$ cat src/rtl/bias_seq_pkg.sv
// Shared types and constants for the bias/bandgap startup sequencer.
package bias_seq_pkg;

    // Trim word widths of the bias macro.
    localparam int TRIM_BIAS_W = 4;
    localparam int TRIM_CURV_W = 5;
    localparam int TRIM_VBG_W  = 5;

    // Trim values applied out of reset and whenever no trim has been written.
    localparam logic [TRIM_BIAS_W-1:0] TRIM_BIAS_RST = 4'h8;
    localparam logic [TRIM_CURV_W-1:0] TRIM_CURV_RST = 5'h10;
    localparam logic [TRIM_VBG_W-1:0]  TRIM_VBG_RST  = 5'h10;

    // Sequencer states; the encoding is visible on the debug state output.
    typedef enum logic [2:0] {
        ST_OFF     = 3'd0,
        ST_STARTUP = 3'd1,
        ST_SETTLE  = 3'd2,
        ST_RAMP    = 3'd3,
        ST_READY   = 3'd4,
        ST_FAULT   = 3'd5
    } seqState_t;

    // Largest of four cycle counts, used to size the shared down-counter.
    function automatic int maxOf4(input int a, input int b, input int c, input int d);
        int m;
        m = a;
        if (b > m) m = b;
        if (c > m) m = c;
        if (d > m) m = d;
        return m;
    endfunction

endpackage

$ cat src/rtl/bias_sync2.sv
// Two-flop synchroniser for a single asynchronous level with a selectable reset value.
module bias_sync2 #(
    parameter logic RST_VAL = 1'b0
) (
    input  logic clk,
    input  logic rst,
    input  logic d,
    output logic q
);

    logic meta;

    // Two back-to-back flops; both start at the reset value so q never glitches out of reset.
    always_ff @(posedge clk or posedge rst) begin
        if (rst) begin
            meta <= RST_VAL;
            q    <= RST_VAL;
        end else begin
            meta <= d;
            q    <= meta;
        end
    end

endmodule

$ cat src/rtl/bias_startup_seq.sv
// Startup sequencer for one bias/bandgap macro: enable, startup pulse, settle,
// staggered channel ramp, valid-flag supervision and fault trapping.
module bias_startup_seq
    import bias_seq_pkg::*;
#(
    parameter int N_CH           = 16,
    parameter int STARTUP_CYCLES = 16,
    parameter int SETTLE_CYCLES  = 256,
    parameter int STAGGER_CYCLES = 4,
    parameter int GLITCH_CYCLES  = 3
) (
    input  logic                   CLK_I,
    input  logic                   RST_I,
    input  logic                   EN_REQ_I,
    input  logic                   VBIAS_REQ_I,
    input  logic [N_CH-1:0]        CH_EN_I,
    input  logic                   TRIM_WE_I,
    input  logic [TRIM_BIAS_W-1:0] TRIM_BIAS_D_I,
    input  logic [TRIM_CURV_W-1:0] TRIM_CURV_D_I,
    input  logic [TRIM_VBG_W-1:0]  TRIM_VBG_D_I,
    input  logic                   BG_VALID_N_I,
    output logic                   EN_O,
    output logic                   BG_STARTUP_O,
    output logic                   EN_VBIAS_O,
    output logic [TRIM_BIAS_W-1:0] TRIM_BIAS_O,
    output logic [TRIM_CURV_W-1:0] TRIM_CURV_O,
    output logic [TRIM_VBG_W-1:0]  TRIM_VBG_O,
    output logic [N_CH-1:0]        CH_EN_O,
    output logic                   READY_O,
    output logic                   FAULT_O,
    output logic [2:0]             STATE_O
);

    localparam int CNT_MAX = maxOf4(STARTUP_CYCLES, SETTLE_CYCLES, STAGGER_CYCLES, GLITCH_CYCLES);
    localparam int CW      = (CNT_MAX > 1) ? $clog2(CNT_MAX) : 1;
    localparam int IW      = (N_CH > 1) ? $clog2(N_CH) : 1;

    localparam logic [CW-1:0]   STARTUP_LOAD = CW'(STARTUP_CYCLES - 1);
    localparam logic [CW-1:0]   SETTLE_LOAD  = CW'(SETTLE_CYCLES - 1);
    localparam logic [CW-1:0]   STAGGER_LOAD = CW'(STAGGER_CYCLES - 1);
    localparam logic [CW-1:0]   GLITCH_LOAD  = CW'(GLITCH_CYCLES - 1);
    localparam logic [IW-1:0]   LAST_IDX     = IW'(N_CH - 1);
    localparam logic [N_CH-1:0] CH_ONE       = N_CH'(1);

    seqState_t               state;
    logic [CW-1:0]           cnt;
    logic [IW-1:0]           chIdx;
    logic [IW-1:0]           nextIdx;
    logic [N_CH-1:0]         nextChBit;
    logic                    vnS;
    logic [TRIM_BIAS_W-1:0]  shadowBias;
    logic [TRIM_CURV_W-1:0]  shadowCurv;
    logic [TRIM_VBG_W-1:0]   shadowVbg;
    logic [TRIM_BIAS_W-1:0]  loadBias;
    logic [TRIM_CURV_W-1:0]  loadCurv;
    logic [TRIM_VBG_W-1:0]   loadVbg;

    bias_sync2 #(.RST_VAL(1'b1)) uValidSync (
        .clk (CLK_I),
        .rst (RST_I),
        .d   (BG_VALID_N_I),
        .q   (vnS)
    );

    // A trim strobe coinciding with power-up writes straight through to the macro.
    assign loadBias  = TRIM_WE_I ? TRIM_BIAS_D_I : shadowBias;
    assign loadCurv  = TRIM_WE_I ? TRIM_CURV_D_I : shadowCurv;
    assign loadVbg   = TRIM_WE_I ? TRIM_VBG_D_I  : shadowVbg;
    assign nextIdx   = chIdx + 1'b1;
    assign nextChBit = CH_ONE << nextIdx;
    assign STATE_O   = state;

    // Shadow trims capture every strobe regardless of state.
    always_ff @(posedge CLK_I or posedge RST_I) begin
        if (RST_I) begin
            shadowBias <= TRIM_BIAS_RST;
            shadowCurv <= TRIM_CURV_RST;
            shadowVbg  <= TRIM_VBG_RST;
        end else if (TRIM_WE_I) begin
            shadowBias <= TRIM_BIAS_D_I;
            shadowCurv <= TRIM_CURV_D_I;
            shadowVbg  <= TRIM_VBG_D_I;
        end
    end

    // Sequencer FSM with registered macro outputs; dropping the request always wins.
    always_ff @(posedge CLK_I or posedge RST_I) begin
        if (RST_I) begin
            state        <= ST_OFF;
            cnt          <= '0;
            chIdx        <= '0;
            EN_O         <= 1'b0;
            BG_STARTUP_O <= 1'b0;
            EN_VBIAS_O   <= 1'b0;
            CH_EN_O      <= '0;
            READY_O      <= 1'b0;
            FAULT_O      <= 1'b0;
            TRIM_BIAS_O  <= TRIM_BIAS_RST;
            TRIM_CURV_O  <= TRIM_CURV_RST;
            TRIM_VBG_O   <= TRIM_VBG_RST;
        end else if (!EN_REQ_I) begin
            state        <= ST_OFF;
            cnt          <= '0;
            chIdx        <= '0;
            EN_O         <= 1'b0;
            BG_STARTUP_O <= 1'b0;
            EN_VBIAS_O   <= 1'b0;
            CH_EN_O      <= '0;
            READY_O      <= 1'b0;
            FAULT_O      <= 1'b0;
        end else begin
            unique case (state)
                ST_OFF: begin
                    state        <= ST_STARTUP;
                    cnt          <= STARTUP_LOAD;
                    EN_O         <= 1'b1;
                    BG_STARTUP_O <= 1'b1;
                    TRIM_BIAS_O  <= loadBias;
                    TRIM_CURV_O  <= loadCurv;
                    TRIM_VBG_O   <= loadVbg;
                end
                ST_STARTUP: begin
                    if (cnt == '0) begin
                        state        <= ST_SETTLE;
                        cnt          <= SETTLE_LOAD;
                        BG_STARTUP_O <= 1'b0;
                    end else begin
                        cnt <= cnt - 1'b1;
                    end
                end
                ST_SETTLE: begin
                    if (cnt != '0) begin
                        cnt <= cnt - 1'b1;
                    end else if (vnS) begin
                        state      <= ST_FAULT;
                        EN_O       <= 1'b0;
                        EN_VBIAS_O <= 1'b0;
                        CH_EN_O    <= '0;
                        FAULT_O    <= 1'b1;
                    end else begin
                        // Slot 0 opens on the entry edge; channels held across a re-settle stay on.
                        state      <= ST_RAMP;
                        cnt        <= STAGGER_LOAD;
                        chIdx      <= '0;
                        CH_EN_O    <= CH_EN_O | (CH_EN_I & CH_ONE);
                        EN_VBIAS_O <= VBIAS_REQ_I;
                    end
                end
                ST_RAMP: begin
                    EN_VBIAS_O <= VBIAS_REQ_I;
                    if (cnt != '0) begin
                        cnt <= cnt - 1'b1;
                    end else if (chIdx == LAST_IDX) begin
                        state   <= ST_READY;
                        cnt     <= GLITCH_LOAD;
                        READY_O <= 1'b1;
                    end else begin
                        // Masked channels still use up their stagger slot.
                        chIdx   <= nextIdx;
                        cnt     <= STAGGER_LOAD;
                        CH_EN_O <= CH_EN_O | (CH_EN_I & nextChBit);
                    end
                end
                ST_READY: begin
                    if (vnS && cnt == '0) begin
                        state      <= ST_FAULT;
                        EN_O       <= 1'b0;
                        EN_VBIAS_O <= 1'b0;
                        CH_EN_O    <= '0;
                        READY_O    <= 1'b0;
                        FAULT_O    <= 1'b1;
                    end else if (TRIM_WE_I) begin
                        // New trim goes straight to the macro, then the bandgap re-settles with loads held.
                        state       <= ST_SETTLE;
                        cnt         <= SETTLE_LOAD;
                        READY_O     <= 1'b0;
                        TRIM_BIAS_O <= TRIM_BIAS_D_I;
                        TRIM_CURV_O <= TRIM_CURV_D_I;
                        TRIM_VBG_O  <= TRIM_VBG_D_I;
                    end else begin
                        CH_EN_O    <= CH_EN_I;
                        EN_VBIAS_O <= VBIAS_REQ_I;
                        cnt        <= vnS ? (cnt - 1'b1) : GLITCH_LOAD;
                    end
                end
                ST_FAULT: begin
                    FAULT_O <= 1'b1;
                end
                default: begin
                    state <= ST_OFF;
                end
            endcase
        end
    end

endmodule

$ cat config.mk
export PLATFORM = ihp-sg13g2
export DESIGN_NAME = bias_startup_seq
export DESIGN_NICKNAME = d
export VERILOG_FILES = /design/src/rtl/bias_seq_pkg.sv /design/src/rtl/bias_sync2.sv /design/src/rtl/bias_startup_seq.sv
export SDC_FILE = /design/constraint.sdc
export NUM_CORES = 1
export LEC_CHECK = 0
export BUFFER_PORTS_ARGS = -buffer_cell sg13g2_buf_2
export CAP_MARGIN = 20
export CORE_UTILIZATION = 50
export CTS_BUF_LIST = sg13g2_buf_8
export DETAILED_ROUTE_END_ITERATION = 10
export MAX_ROUTING_LAYER = Metal4
export PLACE_DENSITY = 0.8
export SYNTH_ARGS = -nofsm -noshare
export SYNTH_HDL_FRONTEND = slang
export SYNTH_SLANG_ARGS = --single-unit
$ cat constraint.sdc
create_clock -name CLK_I -period 1.8 [get_ports CLK_I]
set_input_delay 0.54 -clock CLK_I [delete_from_list [all_inputs] [get_ports CLK_I]]
set_output_delay 0.54 -clock CLK_I [all_outputs]
set_load 0.005 [all_outputs]
==> results of run 1 <==
-- metal layers --
| layer | wire (µm) | part of all wire | GRT usage | vias to the layer above |
|---|---|---|---|---|
| Metal5 | 0 | 0 | - | - |
| Metal4 | 543 | 0.040 | 0.000208 | 0 |
| Metal3 | 5880 | 0.44 | 0.126 | 104 |
| Metal2 | 7060 | 0.52 | 0.223 | 1487 |
| Metal1 | - | - | - | 1664 |
-- cells in the mapped netlist --
master	instances
o21ai_1	72
dfrbpq_1	66
mux2_1	40
inv_1	35
nand3_1	29
nand2_1	26
a21oi_1	21
nor2_1	19
buf_1	18
nor3_1	10
and2_1	8
nand2b_1	8
or2_1	5
a221oi_1	4
nand4_1	4
buf_8	3
nor2b_1	3
nor4_1	3
or3_1	3
a21o_1	2
a22oi_1	2
and3_1	2
nand3b_1	2
nor4_2	2
and4_1	1
buf_4	1
nor2b_2	1
or4_1	1
-- area by class of cell --
type                       instances  area [µm²]  share of cell area
clock buffer                      17         401              0.0516
inverter                          35         192              0.0247
multi-input combinational        268        2820               0.363
sequential                        66        3230               0.416
clock inverter                    14        76.2             0.00980
timing repair buffer             121        1050               0.135
-- power by group --
group          internal [W]  switching [W]  total, W
combinational      0.000678       0.000818   0.00150
clock              0.000709       0.000432   0.00114
sequential          0.00244       0.000143   0.00258
total               0.00382        0.00139   0.00522
-- through the flow --
step	setup slack, ns	cells	util	area (µm²)
2_1_floorplan	0.218	391	-	6460
3_3_place_gp	0.153	490	0.588	7300
3_5_place_dp	0.0959	490	0.588	7300
4_1_cts	0.240	521	0.626	7770
5_1_grt	0.0956	521	0.626	7770
6_report	0.227	521	0.626	7770
-- cell families (layout without fill, tap and decap cells) --
kind of cell	count (synthesis)	after routing	synth area share
flops	66	66	0.500
compound gates	101	101	0.147
simple gates	127	127	0.178
buf+inv	57	187	0.0629
mux	40	40	0.112
-- state kept, by name (all words and copies together) (netlist names), 3 cells and up --
| name | flops |
|---|---|
| TRIM_VBG_O | 5 |
| shadowVbg | 5 |
| shadowBias | 4 |
| cnt | 8 |
| TRIM_CURV_O | 5 |
| CH_EN_O | 16 |
| TRIM_BIAS_O | 4 |
| STATE_O | 3 |
| shadowCurv | 5 |
| chIdx | 4 |
-- layout by cell type (no fill, tap or decap), drive strengths merged, types with 5 or more instances in the layout --
cell type,instances
nand3,29
and2,8
nand2b,8
inv,49
a21oi,21
nor4,5
or2,5
nor2,19
nand2,26
mux2,40
dfrbpq,66
o21ai,72
buf,138
nor3,10
-- worst max path at each step --
stage                                 startpoint                    endpoint  slack [ns]
final                     STATE_O[0]$_DFFE_PP0P_   TRIM_VBG_O[3]$_DFFE_PP0P_        0.23
after CTS                 STATE_O[0]$_DFFE_PP0P_   TRIM_VBG_O[3]$_DFFE_PP0P_        0.24
after global routing      STATE_O[0]$_DFFE_PP0P_   TRIM_VBG_O[3]$_DFFE_PP0P_         0.1
after floorplan                         EN_REQ_I      CH_EN_O[3]$_DFFE_PP0P_        0.22
after global placement                 TRIM_WE_I  TRIM_BIAS_O[2]$_DFFE_PP0P_        0.15
after detailed placement               TRIM_WE_I  TRIM_BIAS_O[1]$_DFFE_PP0P_         0.1
==> impl_metrics.json, run 1 <==
{
  "relSlewSlack": 0.832,
  "synth_cell_types": 28,
  "ioPinCount": 74,
  "drv_cap": 0,
  "syn_to_final_growth_pct": 20.3,
  "p_leak_nw": 342,
  "synth_nets": 427,
  "hold_viol_final": 0,
  "first_pass_iters": 4,
  "layout-drive-gt1-share": 0.190,
  "drc_errors": 0,
  "port-buffer-count": 73,
  "die_h_um": 149,
  "fin_crit_ns": 1.57,
  "finalPower_w": 0.00522,
  "post_cts_resized": 0,
  "fp.dieArea_mm2": 0.0221,
  "powerDensity_mw_per_mm2": 671,
  "synth_top_area_share": 0.500,
  "num_rows": 29,
  "grt_max_degree": 17,
  "violations": "fanout limit",
  "ctsHoldBuffers": 0,
  "cp_num_buf_inv": 3,
  "vias": 3255,
  "avgSynthCellArea_um2": 16.5,
  "hp-class": "flop to flop",
  "grt_pass1_wl_um": 21100,
  "taps": 0,
  "cts_root_buf": "buf_8",
  "holdWs_ns": 0.196,
  "endpoint_kind": "flop",
  "startpoint_type": "flop",
  "drt_iter0_markers": 177,
  "ant_nets": 0,
  "ys_top_cells_by_area": "dfrbpq_1, mux2_1, o21ai_1, nand3_1, inv_1",
  "antenna_found_initial": 0,
  "yosysTopAreaCell": "dfrbpq_1",
  "r2r-start": "STATE_O[0]$_DFFE_PP0P_",
  "hpwl_um": 10600,
  "cts.path.max_buffers": 2,
  "crit_path_cell_trace": "nor2_1 > nand2_1 > buf_1 > buf_1 > buf_1 > mux2_1 > mux2_1",
  "rsz0062_at_grt": "false",
  "cts_tree": "done",
  "wl_per_cell_um": 25.9,
  "synth_seq_cells": 66,
  "hold_path.startpoint": "uValidSync.meta$_DFF_PP1_",
  "rr_worst_depth": 7,
  "initial_utilization": 0.520,
  "finalSetupViolCount": 0,
  "crit_top_cell": "buf_1",
  "skew_ns": 0.00524,
  "path_delay_family": "buffers and inverters",
  "coreArea_mm2": 0.0124,
  "slew_violations": 0,
  "max_stage_delay_ns": 0.26,
  "via_per_inst": 6.25,
  "worstSetupPathType": "flop to flop",
  "status": "finished with violations",
  "max_freq_mhz": 636,
  "hold_depth": 0,
  "die_w_um": 149,
  "gp_congestion": 0.624,
  "irDropWorstVdd_v": 0.0113,
  "grt_pass1_vias": 3313,
  "fin_crit_sh": 0.874,
  "syn_area_mm2": 0.00646,
  "crit_fanout": 8,
  "tns_ns": 0,
  "yosysWarnings": 1,
  "grt_usage": 0.117,
  "clock_latency_ns": 0.23,
  "holdPathEnd": "uValidSync.q$_DFF_PP1_",
  "cp.depth": 7,
  "insertedDiodeCount": 0,
  "synthCells": 391,
  "critical-path-slowest-cell": "dfrbpq_1",
  "cts_sinks": 66,
  "nets": 545,
  "grt.overflow.total": 0,
  "htree_levels": 4,
  "num-fill-cells": 622,
  "routed_wl_um": 13500,
  "worstReg2RegEnd": "TRIM_VBG_O[3]$_DFFE_PP0P_",
  "arrival_ns": 1.68,
  "cp.required_ns": 1.91,
  "r2r_setup_slack_ns": 0.23,
  "worstMarginPinSlew_ns": 0.422,
  "cts_setup_buffers": 0,
  "yosysSeqAreaShare": 0.500,
  "clk_pin_slew_worst_paths_ns": 0.03,
  "numCtsBuffers": 17,
  "drv_fanout": 1
}
(Power assumes the default switching activity.)
==> run 2, diff against run 1 <==
--- a/config.mk
+++ b/config.mk
@@ -10,6 +10,7 @@
 export CORE_UTILIZATION = 50
 export CTS_BUF_LIST = sg13g2_buf_8
 export DETAILED_ROUTE_END_ITERATION = 10
+export GPL_TIMING_DRIVEN = 0
 export MAX_ROUTING_LAYER = Metal4
 export PLACE_DENSITY = 0.8
 export SYNTH_ARGS = -nofsm -noshare
==> impl_metrics.json, run 2 (same netlist as run 1, synthesis figures left out) <==
{
  "status": "finished with violations",
  "violations": "fanout limit",
  "initial_utilization": 0.520,
  "taps": 0,
  "insertedDiodeCount": 0,
  "endpoint_kind": "flop",
  "skew_ns": 0.00777,
  "nets": 561,
  "clk_pin_slew_worst_paths_ns": 0.03,
  "top_register": "CH_EN_O",
  "finalSetupViolCount": 0,
  "grt_pass1_wl_um": 21200,
  "cts_root_buf": "buf_8",
  "grt_usage": 0.117,
  "syn_to_final_growth_pct": 23.4,
  "gp_congestion": 0.617,
  "slew_violations": 0,
  "fin_crit_ns": 1.67,
  "first_pass_iters": 4,
  "hp-class": "flop to flop",
  "p_leak_nw": 331,
  "arrival_ns": 1.77,
  "worstSetupPathType": "flop to flop",
  "htree_levels": 4,
  "irDropWorstVdd_v": 0.0100,
  "cp.required_ns": 1.89,
  "die_w_um": 149,
  "powerDensity_mw_per_mm2": 674,
  "cts.path.max_buffers": 2,
  "fin_crit_sh": 0.930,
  "ant_nets": 0,
  "vias": 3394,
  "drv_fanout": 1,
  "cts_tree": "done",
  "worstMarginPinSlew_ns": 0.464,
  "port-buffer-count": 71,
  "num_rows": 29,
  "fp.dieArea_mm2": 0.0221,
  "wl_per_cell_um": 25.7,
  "grt_max_degree": 17,
  "drc_errors": 0,
  "hpwl_um": 10400,
  "startpoint_type": "flop",
  "grt.overflow.total": 0,
  "crit_fanout": 8,
  "coreArea_mm2": 0.0124,
  "routed_wl_um": 13800,
  "numCtsBuffers": 17,
  "mostFrequentLayoutCell": "buf_2",
  "layout-drive-gt1-share": 0.207,
  "rsz0062_at_grt": "true",
  "clock_latency_ns": 0.23,
  "tns_ns": 0,
  "drt_iter0_markers": 264,
  "antenna_found_initial": 0,
  "ctsHoldBuffers": 0,
  "drv_cap": 0,
  "max_freq_mhz": 597,
  "ioPinCount": 74,
  "final_cell_mix": "buf_2, o21ai_1, dfrbpq_1, buf_1, inv_1",
  "relSlewSlack": 0.815,
  "largest_register_ffs": 16,
  "cts_sinks": 66,
  "final_core_util": 0.642,
  "grt_pass1_vias": 3358,
  "largestRegisters": "CH_EN_O x16, cnt x8",
  "via_per_inst": 6.32,
  "hold_viol_final": 0,
  "die_h_um": 149
}
[run 2: cell types whose count changed in the layout (fill, tap and decap cells not counted), sizes merged]
cell,before,now
buf,138,154
[run 2: stage by stage]
step                cells  setup slack (ns)  hold slack [ns]  area [µm²]  total power (W)
floorplan             391             0.218            0.184        6460          0.00355
global placement      462           -0.0346            0.184        7110          0.00397
detailed placement    492            -0.304            0.186        7330          0.00408
CTS                   530         0.0000340            0.194        7880          0.00527
global route          537           -0.0152            0.198        7970          0.00564
finish                537             0.126            0.192        7970          0.00538
[run 2: critical path, stage by stage, from the launching register on]
cell	delay (ns)
dfrbpq_1	0.17
buf_4	0.07
buf_4	0.09
nor4_2	0.20
nand3b_1	0.15
buf_2	0.11
a221oi_1	0.20
and3_1	0.19
buf_8	0.09
buf_8	0.07
buf_8	0.07
nand3_1	0.09
o21ai_1	0.06
[run 2: power by group]
group	total (W)	switching [W]	internal, W
clock network	0.00114	0.000434	0.000709
registers	0.00257	0.000128	0.00244
logic	0.00167	0.000873	0.000795
total	0.00538	0.00143	0.00394
[run 2: area by class of cell]
cell class / instances / area [µm²]
Inverter: 35 / 192
Timing Repair Buffer: 115 / 1010
Buffer: 22 / 216
Clock buffer: 17 / 401
Sequential cell: 66 / 3230
Clock inverter: 14 / 76.2
Fill cell: 619 / 4440
Multi-Input combinational cell: 268 / 2850
[run 2: repair_timing]
action,in CTS,in global routing
endpoints found under the setup margin,22,25
pin swaps,2,7
resized for setup,5,13
setup buffers,7,7
[run 2: path summary, 6_finish.rpt]
kind                                                 from                      to  slack (ns)  depth (start not counted)
worst max-delay path                   cnt[0]$_DFFE_PP0P_  CH_EN_O[4]$_DFFE_PP0P_        0.13                         12
worst min-delay path            uValidSync.meta$_DFF_PP1_  uValidSync.q$_DFF_PP1_        0.19                          0
worst max register to register         cnt[0]$_DFFE_PP0P_  CH_EN_O[4]$_DFFE_PP0P_        0.13                         12
worst min register to register  uValidSync.meta$_DFF_PP1_  uValidSync.q$_DFF_PP1_        0.19                          0
max in group asynchronous                           RST_I  CH_EN_O[6]$_DFFE_PP0P_        0.69                          5
min in group asynchronous                           RST_I  shadowVbg[3]$_DFF_PP0_        0.69                          3
[run 2: per-layer routing]
metal	track usage	part of all wire	wire (µm)	vias to the layer above
Metal1	-	-	-	1697
Metal4	0.00250	0.062	851	0
Metal5	-	0	0	-
Metal3	0.133	0.43	6000	163
Metal2	0.212	0.50	6950	1534
==> run 3, diff against run 2 <==
--- a/config.mk
+++ b/config.mk
@@ -7,7 +7,7 @@
 export LEC_CHECK = 0
 export BUFFER_PORTS_ARGS = -buffer_cell sg13g2_buf_2
 export CAP_MARGIN = 20
-export CORE_UTILIZATION = 50
+export CORE_UTILIZATION = 52
 export CTS_BUF_LIST = sg13g2_buf_8
 export DETAILED_ROUTE_END_ITERATION = 10
 export GPL_TIMING_DRIVEN = 0
==> constraint.sdc (replaced) <==
create_clock -name CLK_I -period 2.2 [get_ports CLK_I]
set_input_delay 0.66 -clock CLK_I [delete_from_list [all_inputs] [get_ports CLK_I]]
set_output_delay 0.66 -clock CLK_I [all_outputs]
set_load 0.005 [all_outputs]
==> impl_metrics.json, run 3 (same netlist as run 1, synthesis figures left out) <==
{
  "r2r-start": "cnt[0]$_DFFE_PP0P_",
  "rsz0062_at_grt": "false",
  "startpoint_type": "flop",
  "final_core_util": 0.643,
  "rr_worst_depth": 12,
  "cp.required_ns": 2.29,
  "cp_num_buf_inv": 6,
  "irDropWorstVdd_v": 0.00770,
  "gp_congestion": 0.570,
  "grt_pass1_wl_um": 21400,
  "slew_violations": 0,
  "critical-path-slowest-cell": "nor4_2",
  "cts_tree": "done",
  "hpwl_um": 10600,
  "layout-drive-gt1-share": 0.183,
  "skew_ns": 0.00542,
  "grt_max_degree": 17,
  "die_w_um": 146,
  "ioPinCount": 74,
  "drc_errors": 0,
  "powerDensity_mw_per_mm2": 548,
  "grt_use_metal2": 0.232,
  "drv_cap": 0,
  "fin_crit_sh": 0.927,
  "cts_sinks": 66,
  "antenna_found_initial": 0,
  "via_per_inst": 6.33,
  "insertedDiodeCount": 0,
  "hp-class": "flop to flop",
  "fin_cells": 525,
  "path_delay_family": "simple AND/OR/NAND/NOR gates",
  "hold_path.startpoint": "uValidSync.meta$_DFF_PP1_",
  "routed_wl_um": 13600,
  "arrival_ns": 2.13,
  "numCtsBuffers": 17,
  "nets": 549,
  "cts_root_buf": "buf_8",
  "r2r_setup_slack_ns": 0.16,
  "drt_iter0_markers": 291,
  "htree_levels": 4,
  "max_freq_mhz": 490,
  "fp.dieArea_mm2": 0.0215,
  "place_inst": 493,
  "worstMarginPinSlew_ns": 0.536,
  "grt_most_used_layer": "Metal2",
  "grt_pass1_vias": 3333,
  "ctsHoldBuffers": 0,
  "final_cell_mix": "o21ai_1, buf_2, dfrbpq_1, inv_1, buf_1",
  "num-fill-cells": 618,
  "hold_depth": 0,
  "coreArea_mm2": 0.0122,
  "vias": 3324,
  "use_metal4": 0.00389,
  "use_metal3": 0.130,
  "largestRegisters": "CH_EN_O x16, cnt x8",
  "top_register": "CH_EN_O",
  "violations": "fanout limit",
  "grt_usage": 0.123,
  "ant_nets": 0,
  "cts_setup_buffers": 0,
  "port-buffer-count": 71,
  "cts.path.max_buffers": 2,
  "wl_per_cell_um": 26.0,
  "worstSetupPathType": "flop to flop",
  "num_rows": 29,
  "crit_path_cell_trace": "buf_4 > buf_1 > nor4_2 > nand3b_1 > a221oi_1 > buf_2 > and3_1 > buf_8 > buf_8 > buf_1 > nand3_1 > o21ai_1",
  "clk_pin_slew_worst_paths_ns": 0.03,
  "relSlewSlack": 0.786,
  "largest_register_ffs": 16,
  "hold_viol_final": 0,
  "endpoint_kind": "flop",
  "grt.overflow.total": 0,
  "finalPower_w": 0.00428,
  "fin_crit_ns": 2.04,
  "die_h_um": 146,
  "drv_fanout": 1,
  "status": "finished with violations",
  "clock_latency_ns": 0.23,
  "first_pass_iters": 5,
  "worstReg2RegEnd": "CH_EN_O[1]$_DFFE_PP0P_",
  "syn_to_final_growth_pct": 21.0,
  "p_leak_nw": 321,
  "taps": 0,
  "initial_utilization": 0.532,
  "post_cts_resized": 0,
  "finalSetupViolCount": 0,
  "max_stage_delay_ns": 0.30,
  "holdPathEnd": "uValidSync.q$_DFF_PP1_",
  "crit_fanout": 8
}
-- run 3: cell types whose count changed in the layout (fill, tap and decap cells not counted), sizes merged --
| cell | before | now |
|---|---|---|
| buf | 154 | 142 |
-- run 3: area by class of cell --
class	instances	area, µm²	share of cell area
inverter	35	191	0.0244
sequential	66	3230	0.414
buffer	22	216	0.0276
clock buffer	17	401	0.0513
multi-input combinational	268	2820	0.361
timing repair buffer	103	878	0.112
clock inverter	14	76.2	0.00975
-- run 3: where the power goes --
part,switching [W],total (W),internal [W]
Combinational,0.000670,0.00125,0.000576
Sequential,0.000105,0.00210,0.00199
Clock,0.000355,0.000936,0.000580
Total,0.00113,0.00428,0.00315
-- run 3: worst max path at each step --
stage | depth (start not counted) | start | slack (ns) | endpoint
floorplan | 1 | RST_I | 0.18 | BG_STARTUP_O$_DFFE_PP0P_
global placement | 2 | RST_I | -0.29 | shadowBias[1]$_DFF_PP0_
detailed placement | 10 | EN_REQ_I | 0.1 | CH_EN_O[5]$_DFFE_PP0P_
CTS | 11 | cnt[0]$_DFFE_PP0P_ | 0.14 | CH_EN_O[3]$_DFFE_PP0P_
global route | 12 | cnt[0]$_DFFE_PP0P_ | 0.03 | CH_EN_O[4]$_DFFE_PP0P_
finish | 12 | cnt[0]$_DFFE_PP0P_ | 0.16 | CH_EN_O[1]$_DFFE_PP0P_
-- run 3: worst reg2reg max path: cells and delay by family, from the launching register on --
kind / cells / stage delay [ns]
AO/OA/AOI/OAI: 2 / 0.26
buffers and inverters: 6 / 0.65
flip-flops: 1 / 0.17
AND/OR/NAND/NOR: 4 / 0.84
-- run 3: stage by stage --
stage / worst slack [ns] / area (µm²) / TNS, ns / hold slack, ns
after global placement: -0.293 / 7110 / -18.40 / 0.184
after CTS: 0.141 / 7810 / 0 / 0.197
after global routing: 0.0302 / 7820 / 0 / 0.208
final: 0.161 / 7820 / 0 / 0.197
after floorplan: 0.178 / 6460 / 0 / 0.184
after detailed placement: 0.0952 / 7330 / 0 / 0.189
-- run 3: routing by layer --
metal   wire length [µm]  vias up  share of wire
Metal5                 0        -              0
Metal4               909        0          0.067
Metal3              5750      133           0.42
Metal2              6970     1522           0.51
Metal1                 -     1669              -
